File: src/rtl/uart_pkg.sv
// Shared definitions for the configurable UART receiver: FSM states,
// parity encodings and input-filter thresholds.
package uart_pkg;

    typedef enum logic [2:0] {
        ST_IDLE   = 3'd0,
        ST_START  = 3'd1,
        ST_DATA   = 3'd2,
        ST_PARITY = 3'd3,
        ST_STOP   = 3'd4
    } rx_state_t;

    localparam int PAR_NONE = 0;
    localparam int PAR_ODD  = 1;
    localparam int PAR_EVEN = 2;

    // Saturating filter: the bit flips low only at full count, high only at zero.
    localparam logic [1:0] FILT_CNT_MAX = 2'd3;
    localparam logic [1:0] FILT_LOW_AT  = 2'd3;
    localparam logic [1:0] FILT_HIGH_AT = 2'd0;

endpackage

File: src/rtl/uart_rx_cfg_if.sv
// Host-side word interface of the UART receiver: data/flags with a
// valid/ready handshake. master = receiver, slave = consumer.
interface uart_rx_cfg_if #(
    parameter int DATA_BITS = 8
) ();
    logic [DATA_BITS-1:0] rx_data;
    logic                 rx_valid;
    logic                 rx_ready;
    logic                 frame_err;
    logic                 parity_err;
    logic                 break_det;
    logic                 overrun;

    modport master (
        output rx_data, rx_valid, frame_err, parity_err, break_det, overrun,
        input  rx_ready
    );

    modport slave (
        input  rx_data, rx_valid, frame_err, parity_err, break_det, overrun,
        output rx_ready
    );
endinterface

File: src/rtl/uart_rx_filter.sv
// RxD input conditioning: tick-advanced synchroniser followed by a 2-bit
// saturating glitch filter. Everything reloads to the idle-high line state.
module uart_rx_filter
    import uart_pkg::*;
(
    input  logic clock,
    input  logic reset,
    input  logic tick,
    input  logic rxd,
    output logic filt
);
    localparam int SYNC_STAGES = 2;

    logic [SYNC_STAGES-1:0] sync_reg;
    logic [SYNC_STAGES-1:0] stage_in;
    logic [1:0]             cnt_reg;
    logic                   filt_reg;

    for (genvar gi = 0; gi < SYNC_STAGES; gi++) begin : g_sync
        if (gi == 0) begin : g_first
            assign stage_in[gi] = rxd;
        end else begin : g_next
            assign stage_in[gi] = sync_reg[gi-1];
        end
    end

    // The filtered bit follows the count of the previous tick, so a change
    // needs three consecutive equal samples plus one tick of decision.
    always_ff @(posedge clock) begin
        if (reset) begin
            sync_reg <= '1;
            cnt_reg  <= FILT_HIGH_AT;
            filt_reg <= 1'b1;
        end else if (tick) begin
            sync_reg <= stage_in;
            if (!sync_reg[SYNC_STAGES-1] && cnt_reg != FILT_CNT_MAX) begin
                cnt_reg <= cnt_reg + 2'd1;
            end else if (sync_reg[SYNC_STAGES-1] && cnt_reg != 2'd0) begin
                cnt_reg <= cnt_reg - 2'd1;
            end
            if (cnt_reg == FILT_LOW_AT) begin
                filt_reg <= 1'b0;
            end else if (cnt_reg == FILT_HIGH_AT) begin
                filt_reg <= 1'b1;
            end
        end
    end

    assign filt = filt_reg;

endmodule

File: src/rtl/uart_rx_cfg.sv
// Configurable UART receiver (5..9 data bits, optional parity, 1/2 stop bits).
// Parity support is compiled in only when UART_RX_PARITY_EN is defined.
module uart_rx_cfg
    import uart_pkg::*;
#(
    parameter int DATA_BITS  = 8,
    parameter int STOP_BITS  = 1,
    parameter int OVERSAMPLE = 16,
    parameter int PARITY     = 0
) (
    input  logic            clock,
    input  logic            reset,
    input  logic            tick,
    input  logic            rxd,
    uart_rx_cfg_if.master   rx_if
);
    localparam int PW = $clog2(OVERSAMPLE);
    localparam int CW = $clog2(DATA_BITS);
    localparam logic [PW-1:0] PH_HALF_LAST = PW'(OVERSAMPLE / 2 - 1);
    localparam logic [PW-1:0] PH_LAST      = PW'(OVERSAMPLE - 1);
    localparam logic [CW-1:0] DATA_LAST    = CW'(DATA_BITS - 1);
    localparam logic [CW-1:0] STOP_LAST    = CW'(STOP_BITS - 1);

    if (DATA_BITS < 5 || DATA_BITS > 9) begin : g_bad_data_bits
        $error("uart_rx_cfg: DATA_BITS must be 5..9");
    end
    if (STOP_BITS < 1 || STOP_BITS > 2) begin : g_bad_stop_bits
        $error("uart_rx_cfg: STOP_BITS must be 1 or 2");
    end
    if (OVERSAMPLE < 8 || OVERSAMPLE > 32 || (OVERSAMPLE & (OVERSAMPLE - 1)) != 0) begin : g_bad_os
        $error("uart_rx_cfg: OVERSAMPLE must be a power of two in 8..32");
    end
    if (PARITY < PAR_NONE || PARITY > PAR_EVEN) begin : g_bad_parity
        $error("uart_rx_cfg: PARITY must be 0, 1 or 2");
    end

`ifdef UART_RX_PARITY_EN
    localparam bit PAR_USED = (PARITY == PAR_ODD) || (PARITY == PAR_EVEN);
`endif

    logic filt;

    uart_rx_filter u_filter (
        .clock (clock),
        .reset (reset),
        .tick  (tick),
        .rxd   (rxd),
        .filt  (filt)
    );

    rx_state_t            state_reg,     state_next;
    logic [PW-1:0]        phase_reg,     phase_next;
    logic [CW-1:0]        bit_cnt_reg,   bit_cnt_next;
    logic [DATA_BITS-1:0] shift_reg,     shift_next;
    logic                 ferr_reg,      ferr_next;
    logic                 any_one_reg,   any_one_next;
    logic                 hold_high_reg, hold_high_next;
`ifdef UART_RX_PARITY_EN
    logic                 par_bit_reg,   par_bit_next;
`endif

    logic deliver;
    logic word_fe;
    logic word_pe;
    logic word_brk;

    always_ff @(posedge clock) begin
        if (reset) begin
            state_reg     <= ST_IDLE;
            phase_reg     <= '0;
            bit_cnt_reg   <= '0;
            shift_reg     <= '0;
            ferr_reg      <= 1'b0;
            any_one_reg   <= 1'b0;
            hold_high_reg <= 1'b0;
`ifdef UART_RX_PARITY_EN
            par_bit_reg   <= 1'b0;
`endif
        end else begin
            state_reg     <= state_next;
            phase_reg     <= phase_next;
            bit_cnt_reg   <= bit_cnt_next;
            shift_reg     <= shift_next;
            ferr_reg      <= ferr_next;
            any_one_reg   <= any_one_next;
            hold_high_reg <= hold_high_next;
`ifdef UART_RX_PARITY_EN
            par_bit_reg   <= par_bit_next;
`endif
        end
    end

    always_comb begin
        state_next     = state_reg;
        phase_next     = phase_reg;
        bit_cnt_next   = bit_cnt_reg;
        shift_next     = shift_reg;
        ferr_next      = ferr_reg;
        any_one_next   = any_one_reg;
        hold_high_next = hold_high_reg;
`ifdef UART_RX_PARITY_EN
        par_bit_next   = par_bit_reg;
`endif
        deliver        = 1'b0;
        word_fe        = 1'b0;
        word_brk       = 1'b0;

        if (tick) begin
            case (state_reg)
                ST_IDLE: begin
                    phase_next   = '0;
                    bit_cnt_next = '0;
                    // After a break the line must go high before a new start counts.
                    if (hold_high_reg) begin
                        if (filt) begin
                            hold_high_next = 1'b0;
                        end
                    end else if (!filt) begin
                        state_next   = ST_START;
                        ferr_next    = 1'b0;
                        any_one_next = 1'b0;
                    end
                end
                ST_START: begin
                    if (phase_reg == PH_HALF_LAST) begin
                        phase_next = '0;
                        state_next = filt ? ST_IDLE : ST_DATA;
                    end else begin
                        phase_next = phase_reg + 1'b1;
                    end
                end
                ST_DATA: begin
                    phase_next = phase_reg + 1'b1;
                    if (phase_reg == PH_LAST) begin
                        shift_next   = {filt, shift_reg[DATA_BITS-1:1]};
                        any_one_next = any_one_reg | filt;
                        if (bit_cnt_reg == DATA_LAST) begin
                            bit_cnt_next = '0;
`ifdef UART_RX_PARITY_EN
                            state_next   = PAR_USED ? ST_PARITY : ST_STOP;
`else
                            state_next   = ST_STOP;
`endif
                        end else begin
                            bit_cnt_next = bit_cnt_reg + 1'b1;
                        end
                    end
                end
`ifdef UART_RX_PARITY_EN
                ST_PARITY: begin
                    phase_next = phase_reg + 1'b1;
                    if (phase_reg == PH_LAST) begin
                        par_bit_next = filt;
                        any_one_next = any_one_reg | filt;
                        state_next   = ST_STOP;
                    end
                end
`endif
                ST_STOP: begin
                    phase_next = phase_reg + 1'b1;
                    if (phase_reg == PH_LAST) begin
                        ferr_next    = ferr_reg | ~filt;
                        any_one_next = any_one_reg | filt;
                        if (bit_cnt_reg == STOP_LAST) begin
                            deliver        = 1'b1;
                            word_fe        = ferr_reg | ~filt;
                            word_brk       = ~(any_one_reg | filt);
                            hold_high_next = word_brk;
                            bit_cnt_next   = '0;
                            phase_next     = '0;
                            state_next     = ST_IDLE;
                        end else begin
                            bit_cnt_next = bit_cnt_reg + 1'b1;
                        end
                    end
                end
                default: begin
                    phase_next = '0;
                    state_next = ST_IDLE;
                end
            endcase
        end
    end

`ifdef UART_RX_PARITY_EN
    // Odd parity errors on an even total of ones, even parity on an odd total.
    assign word_pe = PAR_USED && ((PARITY == PAR_ODD) ? ~(^{shift_reg, par_bit_reg})
                                                      :  (^{shift_reg, par_bit_reg}));
`else
    assign word_pe = 1'b0;
`endif

    logic [DATA_BITS-1:0] data_out_reg;
    logic                 valid_reg;
    logic                 fe_out_reg;
    logic                 pe_out_reg;
    logic                 brk_out_reg;
    logic                 overrun_reg;
    logic                 out_free;
    logic                 handshake;

    assign out_free  = ~valid_reg | rx_if.rx_ready;
    assign handshake = valid_reg & rx_if.rx_ready;

    always_ff @(posedge clock) begin
        if (reset) begin
            data_out_reg <= '0;
            valid_reg    <= 1'b0;
            fe_out_reg   <= 1'b0;
            pe_out_reg   <= 1'b0;
            brk_out_reg  <= 1'b0;
            overrun_reg  <= 1'b0;
        end else begin
            if (deliver && out_free) begin
                data_out_reg <= shift_reg;
                valid_reg    <= 1'b1;
                fe_out_reg   <= word_fe;
                pe_out_reg   <= word_pe;
                brk_out_reg  <= word_brk;
            end else if (handshake) begin
                valid_reg <= 1'b0;
            end
            if (deliver && !out_free) begin
                overrun_reg <= 1'b1;
            end else if (handshake) begin
                overrun_reg <= 1'b0;
            end
        end
    end

    assign rx_if.rx_data    = data_out_reg;
    assign rx_if.rx_valid   = valid_reg;
    assign rx_if.frame_err  = fe_out_reg;
    assign rx_if.parity_err = pe_out_reg;
    assign rx_if.break_det  = brk_out_reg;
    assign rx_if.overrun    = overrun_reg;

endmodule
File: src/flat_wrapper.sv
// flat-port wrapper written by rule: the top's interface ports become plain ports
module uart_rx_cfg_flat import uart_pkg::*;
#(
    parameter int DATA_BITS  = 8,
    parameter int STOP_BITS  = 1,
    parameter int OVERSAMPLE = 16,
    parameter int PARITY     = 0
)
  (clock, reset, tick, rxd, rx_if_rx_data, rx_if_rx_valid, rx_if_frame_err, rx_if_parity_err, rx_if_break_det, rx_if_overrun, rx_if_rx_ready);
  uart_rx_cfg_if #(.DATA_BITS(DATA_BITS)) rx_if_i ();
  input  logic clock;
  input  logic reset;
  input  logic tick;
  input  logic rxd;
  output wire logic [$bits(rx_if_i.rx_data)-1:0] rx_if_rx_data;
  output wire logic [$bits(rx_if_i.rx_valid)-1:0] rx_if_rx_valid;
  output wire logic [$bits(rx_if_i.frame_err)-1:0] rx_if_frame_err;
  output wire logic [$bits(rx_if_i.parity_err)-1:0] rx_if_parity_err;
  output wire logic [$bits(rx_if_i.break_det)-1:0] rx_if_break_det;
  output wire logic [$bits(rx_if_i.overrun)-1:0] rx_if_overrun;
  input wire logic [$bits(rx_if_i.rx_ready)-1:0] rx_if_rx_ready;
  assign rx_if_rx_data = rx_if_i.rx_data;
  assign rx_if_rx_valid = rx_if_i.rx_valid;
  assign rx_if_frame_err = rx_if_i.frame_err;
  assign rx_if_parity_err = rx_if_i.parity_err;
  assign rx_if_break_det = rx_if_i.break_det;
  assign rx_if_overrun = rx_if_i.overrun;
  assign rx_if_i.rx_ready = rx_if_rx_ready;
  uart_rx_cfg #(.DATA_BITS(DATA_BITS), .STOP_BITS(STOP_BITS), .OVERSAMPLE(OVERSAMPLE), .PARITY(PARITY)) u_core (.clock(clock), .reset(reset), .tick(tick), .rxd(rxd), .rx_if(rx_if_i));
endmodule
File: config.mk
export PLATFORM = ihp-sg13g2
export DESIGN_NAME = uart_rx_cfg_flat
export DESIGN_NICKNAME = d
export VERILOG_FILES = /design/src/rtl/uart_pkg.sv /design/src/rtl/uart_rx_cfg_if.sv /design/src/rtl/uart_rx_filter.sv /design/src/rtl/uart_rx_cfg.sv /design/src/flat_wrapper.sv
export SDC_FILE = /design/constraint.sdc
export NUM_CORES = 1
export LEC_CHECK = 0
export BUFFER_PORTS_ARGS = -buffer_cell sg13g2_buf_2
export CORE_ASPECT_RATIO = 0.9
export CORE_MARGIN = 20
export CORE_UTILIZATION = 55
export CTS_BUF_LIST = sg13g2_buf_4 sg13g2_buf_8 sg13g2_buf_16
export DETAILED_ROUTE_END_ITERATION = 10
export PLACE_DENSITY = 0.77
export SYNTH_ARGS = -nofsm -noshare
export SYNTH_HDL_FRONTEND = slang
export SYNTH_SLANG_ARGS = --single-unit
File: constraint.sdc
create_clock -name clock -period 3.1 [get_ports clock]
set_input_delay 0.465 -clock clock [delete_from_list [all_inputs] [get_ports clock]]
set_output_delay 0.465 -clock clock [all_outputs]
set_load 0.1 [all_outputs]
==> results of run 1 <==
-- logic make-up after synthesis --
logic type,Yosys count,share of synthesized area [%]
other,2,0.413
XOR/XNOR,6,2.48
multiplexers,4,2.06
AND/OR/NAND/NOR,101,24.7
AO/OA/AOI/OAI,48,13.4
buffers and inverters,20,4.02
flip-flops,38,52.9
-- final cells by class --
class / count / area (um2)
multi-input combinational: 159 / 1500
sequential: 38 / 1860
fill: 326 / 1960
timing repair buffer: 30 / 247
clock buffer: 9 / 131
clock inverter: 2 / 10.9
inverter: 7 / 38.1
tie: 39 / 283
-- power by group --
group / switching, W / internal [W]
clock network: 0.000110 / 0.000108
registers: 0.00000171 / 0.000660
logic: 0.0000170 / 0.00000756
total: 0.000129 / 0.000776
-- worst min-delay path by stage --
stage | from | endpoint
global placement | u_core.rx_if.overrun$_SDFFE_PP0P_ | u_core.rx_if.overrun$_SDFFE_PP0P_
floorplan | u_core.shift_reg[0]$_SDFFE_PP0P_ | u_core.rx_if.rx_data[0]$_SDFFE_PP0P_
detailed placement | u_core.rx_if.overrun$_SDFFE_PP0P_ | u_core.rx_if.overrun$_SDFFE_PP0P_
global route | u_core.rx_if.overrun$_SDFFE_PP0P_ | u_core.rx_if.overrun$_SDFFE_PP0P_
CTS | u_core.rx_if.overrun$_SDFFE_PP0P_ | u_core.rx_if.overrun$_SDFFE_PP0P_
finish | u_core.rx_if.overrun$_SDFFE_PP0P_ | u_core.rx_if.overrun$_SDFFE_PP0P_
-- synthesized netlist by cell type (all sizes together) --
cell type and n:
a22oi 2, or2 6, nand3b 2, dfrbpq 38, buf 13, xnor2 2
or3 1, mux2 4, and4 1, nor2 19, a21oi 29, nand2 33
inv 7, nor2b 5, and3 3, tiehi 1, tielo 1, a21o 6
xor2 4, o21ai 9, nand3 4, nand2b 17, nor3 7, nand4 2
a221oi 2, nor4 1
-- layout by cell type, fill, tap and decap left out, drive strengths merged, types with 3 or more instances in the layout --
cell type and instances:
or2 6, nand2 33, dfrbpq 38, a21oi 29, nor2 19, nand2b 17, nand3 4, inv 9
nor3 7, o21ai 9, nor2b 5, mux2 4, buf 39, a21o 6, xor2 4, and3 3
tiehi 38
-- routing by layer --
metal,routed length [um],GRT usage (%),part of all wire (%),up-vias
Metal4,70,0,1.3,0
Metal2,2840,13.5,53,660
Metal3,2420,8.79,45,19
Metal5,0,0,0,-
Metal1,-,-,-,850
-- stage by stage --
| stage | hold WS [ns] | total power, W | setup WS [ns] | cells | cell area (um2) |
|---|---|---|---|---|---|
| 3_3_place_gp | 0.277 | 0.000693 | 1.37 | 273 | 3930 |
| 6_report | 0.282 | 0.000905 | 1.56 | 284 | 4070 |
| 5_1_grt | 0.299 | 0.000933 | 1.44 | 284 | 4070 |
| 3_5_place_dp | 0.276 | 0.000694 | 1.30 | 273 | 3930 |
| 4_1_cts | 0.287 | 0.000911 | 1.56 | 284 | 4070 |
| 2_1_floorplan | 0.273 | 0.000688 | 1.76 | 256 | 3790 |
-- critical path: cells and delay by family --
family                 cells  cell delay [ns]
and+or+nand+nor            4             0.72
buffers and inverters      3             0.40
AOI/OAI and AO/OA          1             0.06
==> flow_summary.json, run 1 <==
{
  "grt_pass1_wl_um": 8940,
  "worst_clock_skew_ns": 0.00944,
  "max-cap-violations": 0,
  "core.rowCount": 19,
  "antenna_found_initial": 0,
  "cts_setup_buffers": 0,
  "h-tree-depth": 3,
  "r2r_slack_ns": 1.58,
  "rr_startpoint": "u_core.phase_reg[0]$_SDFFE_PP0P_",
  "die_area_um2": 14400,
  "peakVddDrop_mv": 1.33,
  "reg2reg_depth": 7,
  "clock-sinks": 38,
  "hold_viol": 0,
  "end_kind": "flip-flop",
  "wl_per_cell_um": 18.8,
  "diodes": 0,
  "drv_fanout": 0,
  "grt_pass1_vias": 1571,
  "ys_ff_latch": 38,
  "synth_area_leader_cell": "dfrbpq_1",
  "core_um2": 6030,
  "port_buffers": 16,
  "grt_overflow_total": 0,
  "cp-start-kind": "input pin",
  "syn-instance-count": 219,
  "worst-setup-path-type": "input pin to flip-flop",
  "required_ns": 3.21,
  "tap_cells": 0,
  "rsz0062_at_grt": "no",
  "ios": 18,
  "worst_pin_slew_ns": 0.322,
  "post-route-min-period_ns": 1.54,
  "drt_first_pass_iters": 4,
  "yosysSeqAreaShare_pct": 52.9,
  "cts_tree": "done",
  "timing.fmax_mhz": 648,
  "final_util_pct": 67.5,
  "timing.setup.tns_ns": 0,
  "holdBufCountCts": 0,
  "worstPathArrival_ns": 1.65,
  "netlist-cell-type-count": 28,
  "start_util_pct": 58.3,
  "dieHeight_um": 116,
  "netlist.area_leader.share_pct": 52.9,
  "critPathLaunch": "tick",
  "min_path_type": "flip-flop to flip-flop",
  "syn_to_final_growth_pct": 15.7,
  "gp_congestion": 0.485,
  "setup_viol": 0,
  "clkTransAtPathRegs_ns": 0.04,
  "synth_area_leaders": "dfrbpq_1 53%, a21oi_1 7.5%, nand2_1 6.8%",
  "die_w_um": 124,
  "p_leak_nw": 133,
  "grtUsageTotal_pct": 5.44,
  "cp-endpoint": "u_core.rx_if.rx_data[3]$_SDFFE_PP0P_",
  "r2r-end": "u_core.rx_if.rx_data[3]$_SDFFE_PP0P_",
  "cp_common_cell": "buf_1",
  "clkLatencyLatePin_ns": 0.23,
  "final_max_slew_viol_count": 0,
  "cp_max_fo": 8,
  "outcome": "completed",
  "nets": 289,
  "ant_nets": 0,
  "grt_max_degree": 9,
  "cts_resized": 0,
  "cts_buffer_depth": 2,
  "drc": 0,
  "cts_inserted_buffers": 9,
  "drive_gt1_share_pct": 9.51,
  "first_iter_violations": 106,
  "synth.cell_area_um2": 3520,
  "cp_slowest_cell": "nor3_2",
  "hold_path_depth": 2,
  "max_stage_delay_ns": 0.23,
  "dr_total_vias": 1529,
  "syn_area_per_cell_um2": 16.1,
  "hpwl_um": 4050,
  "crit_path_cell_trace": "buf_2 > and4_1 > nand3_1 > nor3_2 > buf_1 > buf_1 > nand2b_1 > a21oi_1",
  "power_density_nw_per_um2": 222,
  "cts_root_buf": "buf_4",
  "vias_per_cell": 5.38,
  "synth-warning-count": 1,
  "maxSlewHeadroom_pct": 87.2,
  "fin_crit_sh_pct": 49.8,
  "wl_um": 5330
}
(Power assumes the default switching activity.)
==> run 2, diff against run 1 <==
Settings changed: ABC_AREA set to 1, CORE_UTILIZATION 55 to 53.
Clock period 3.1 ns to 1.4 ns, I/O delays scaled along.
==> flow_summary.json, run 2 <==
{
  "syn_to_final_growth_pct": 14.6,
  "final_max_slew_viol_count": 0,
  "netlist-cell-type-count": 27,
  "drt_first_pass_iters": 4,
  "gp_congestion": 0.472,
  "p_leak_nw": 164,
  "grt_pass1_vias": 1586,
  "peakVddDrop_mv": 3.10,
  "vias_per_cell": 5.18,
  "diodes": 0,
  "clkLatencyLatePin_ns": 0.23,
  "first_iter_violations": 36,
  "worst_pin_slew_ns": 0.223,
  "r2r_slack_ns": 0.17,
  "h-tree-depth": 3,
  "rsz0062_at_grt": "no",
  "synth-warning-count": 1,
  "worst_clock_skew_ns": 0.00558,
  "hpwl_um": 4160,
  "pre_cts_ws_ns": 0.112,
  "drv_fanout": 0,
  "yosysSeqAreaShare_pct": 51.2,
  "setup_viol": 0,
  "cts_buffer_depth": 2,
  "die_w_um": 127,
  "placed_cell_area_um2": 4030,
  "maxSlewHeadroom_pct": 91.1,
  "synth.most_common_cell": "dfrbpq_1",
  "hold_viol": 0,
  "power_density_nw_per_um2": 533,
  "dr_total_vias": 1564,
  "setup_slack_ns": 0.170,
  "final_util_pct": 63.5,
  "ant_nets": 0,
  "synth.cell_area_um2": 3640,
  "clkTransAtPathRegs_ns": 0.04,
  "nets": 307,
  "cp_slowest_cell": "dfrbpq_1",
  "cts_resized": 0,
  "drive_gt1_share_pct": 21.2,
  "ios": 18,
  "post-route-min-period_ns": 1.23,
  "wl_um": 5320,
  "start_util_pct": 55.4,
  "core_um2": 6570,
  "netlist.area_leader.share_pct": 51.2,
  "ys.flop_type": "dfrbpq_1",
  "timing.fmax_mhz": 813,
  "path_buf_inv": 2,
  "grtUsageTotal_pct": 5.37,
  "cp_top_family": "simple AND/OR/NAND/NOR gates",
  "syn-instance-count": 235,
  "synth_area_leaders": "dfrbpq_1 51%, nor2_1 6.4%, a21oi_1 5.5%",
  "required_ns": 1.50,
  "cts_tree": "done",
  "cp-start-kind": "flip-flop",
  "core.rowCount": 20,
  "port_buffers": 16,
  "min_path_type": "input pin to flip-flop",
  "dieHeight_um": 119,
  "timing.setup.tns_ns": 0,
  "outcome": "completed",
  "ys_top_cells_by_count": "38 x dfrbpq_1, 32 x nor2_1, 27 x inv_1, 22 x a21oi_1, 22 x nand2_1",
  "cp_common_cell": "nand2_2",
  "die_area_um2": 15100,
  "crit_path_cell_trace": "nand2_2 > nor2_2 > nand2_2 > nor3_2 > nand2_2 > inv_4 > buf_1 > nor2_1 > nor3_2",
  "cp_max_fo": 6,
  "cts_setup_buffers": 0,
  "syn_area_per_cell_um2": 15.5,
  "cts_inserted_buffers": 9,
  "max_stage_delay_ns": 0.22,
  "end_kind": "flip-flop",
  "worstPathArrival_ns": 1.33,
  "cts_root_buf": "buf_4",
  "clock-sinks": 38,
  "mostFrequentLayoutCells": "38 x dfrbpq_1, 38 x tiehi, 32 x nor2_1, 29 x inv_1",
  "hold_ws_ns": 0.190,
  "holdBufCountCts": 0,
  "tap_cells": 0,
  "grt_pass1_wl_um": 9010,
  "final_cell_area_um2": 4170,
  "max-cap-violations": 0,
  "antenna_found_initial": 0,
  "synth_area_leader_cell": "dfrbpq_1",
  "wl_per_cell_um": 17.6,
  "drc": 0,
  "worst-setup-path-type": "flip-flop to flip-flop",
  "grt_max_degree": 9,
  "fin_crit_sh_pct": 87.8,
  "ys_ff_latch": 38,
  "grt_overflow_total": 0
}
## run 2: cell types whose count changed in the layout (fill, tap and decap cells not counted), moves of 5 or more
cell and change:
nand2_2 +10, a21o_1 -6, a21oi_1 -7, buf_1 -5
nand2b_1 -13, nor2_1 +13, nand2_1 -11, nor3_2 +10
inv_1 +20, nor2_2 +11, or2_1 -6, o21ai_1 +9
## run 2: worst min-delay path, cell delays in order
cell and delay, ns:
buf_2 0.05, a21oi_1 0.06, o21ai_1 0.04
## run 2: cell type report
class	instances	area, um2
fill	364	2400
tie	39	283
timing repair buffer	26	220
clock buffer	9	131
clock inverter	2	10.9
multi-input combinational	159	1500
inverter	29	165
sequential	38	1860
## run 2: final timing paths
| kind | start | to | depth (start not counted) |
|---|---|---|---|
| worst max-delay path | u_core.phase_reg[0]$_SDFFE_PP0P_ | u_core.rx_if.rx_data[3]$_SDFFE_PP0P_ | 9 |
| worst min-delay path | rxd | u_core.u_filter.sync_reg[0]$_SDFFE_PP1P_ | 3 |
| worst max register to register | u_core.phase_reg[0]$_SDFFE_PP0P_ | u_core.rx_if.rx_data[3]$_SDFFE_PP0P_ | 9 |
| worst min register to register | u_core.u_filter.sync_reg[0]$_SDFFE_PP1P_ | u_core.u_filter.sync_reg[0]$_SDFFE_PP1P_ | 2 |
## run 2: cell families (layout without fill, tap and decap cells)
kind of cell,after synthesis,after routing,synth area share [%]
other cells,2,39,0.399
simple gates,115,115,29.8
flops,38,38,51.2
compound gates,44,44,11.4
buf+inv,36,66,7.23
## run 2: power breakdown
group          switching [W]  internal, W  total, W
Sequential         0.0000211      0.00150   0.00152
Clock               0.000244     0.000240  0.000484
Combinational       0.000144    0.0000714  0.000215
Total               0.000409      0.00181   0.00222
## run 2: routing by layer
metal   up-vias  global-route usage (%)  part of all wire (%)  wire, um
Metal4        0                       0                   1.4        74
Metal3       24                    9.34                    48      2550
Metal1      882                       -                     -         -
Metal2      658                    12.5                    51      2700
Metal5        -                       0                     0         0
## run 2: metrics by stage
step | power (W) | instances
2_1_floorplan | 0.00171 | 272
3_3_place_gp | 0.00175 | 291
3_5_place_dp | 0.00175 | 291
4_1_cts | 0.00224 | 302
5_1_grt | 0.00232 | 302
6_report | 0.00222 | 302
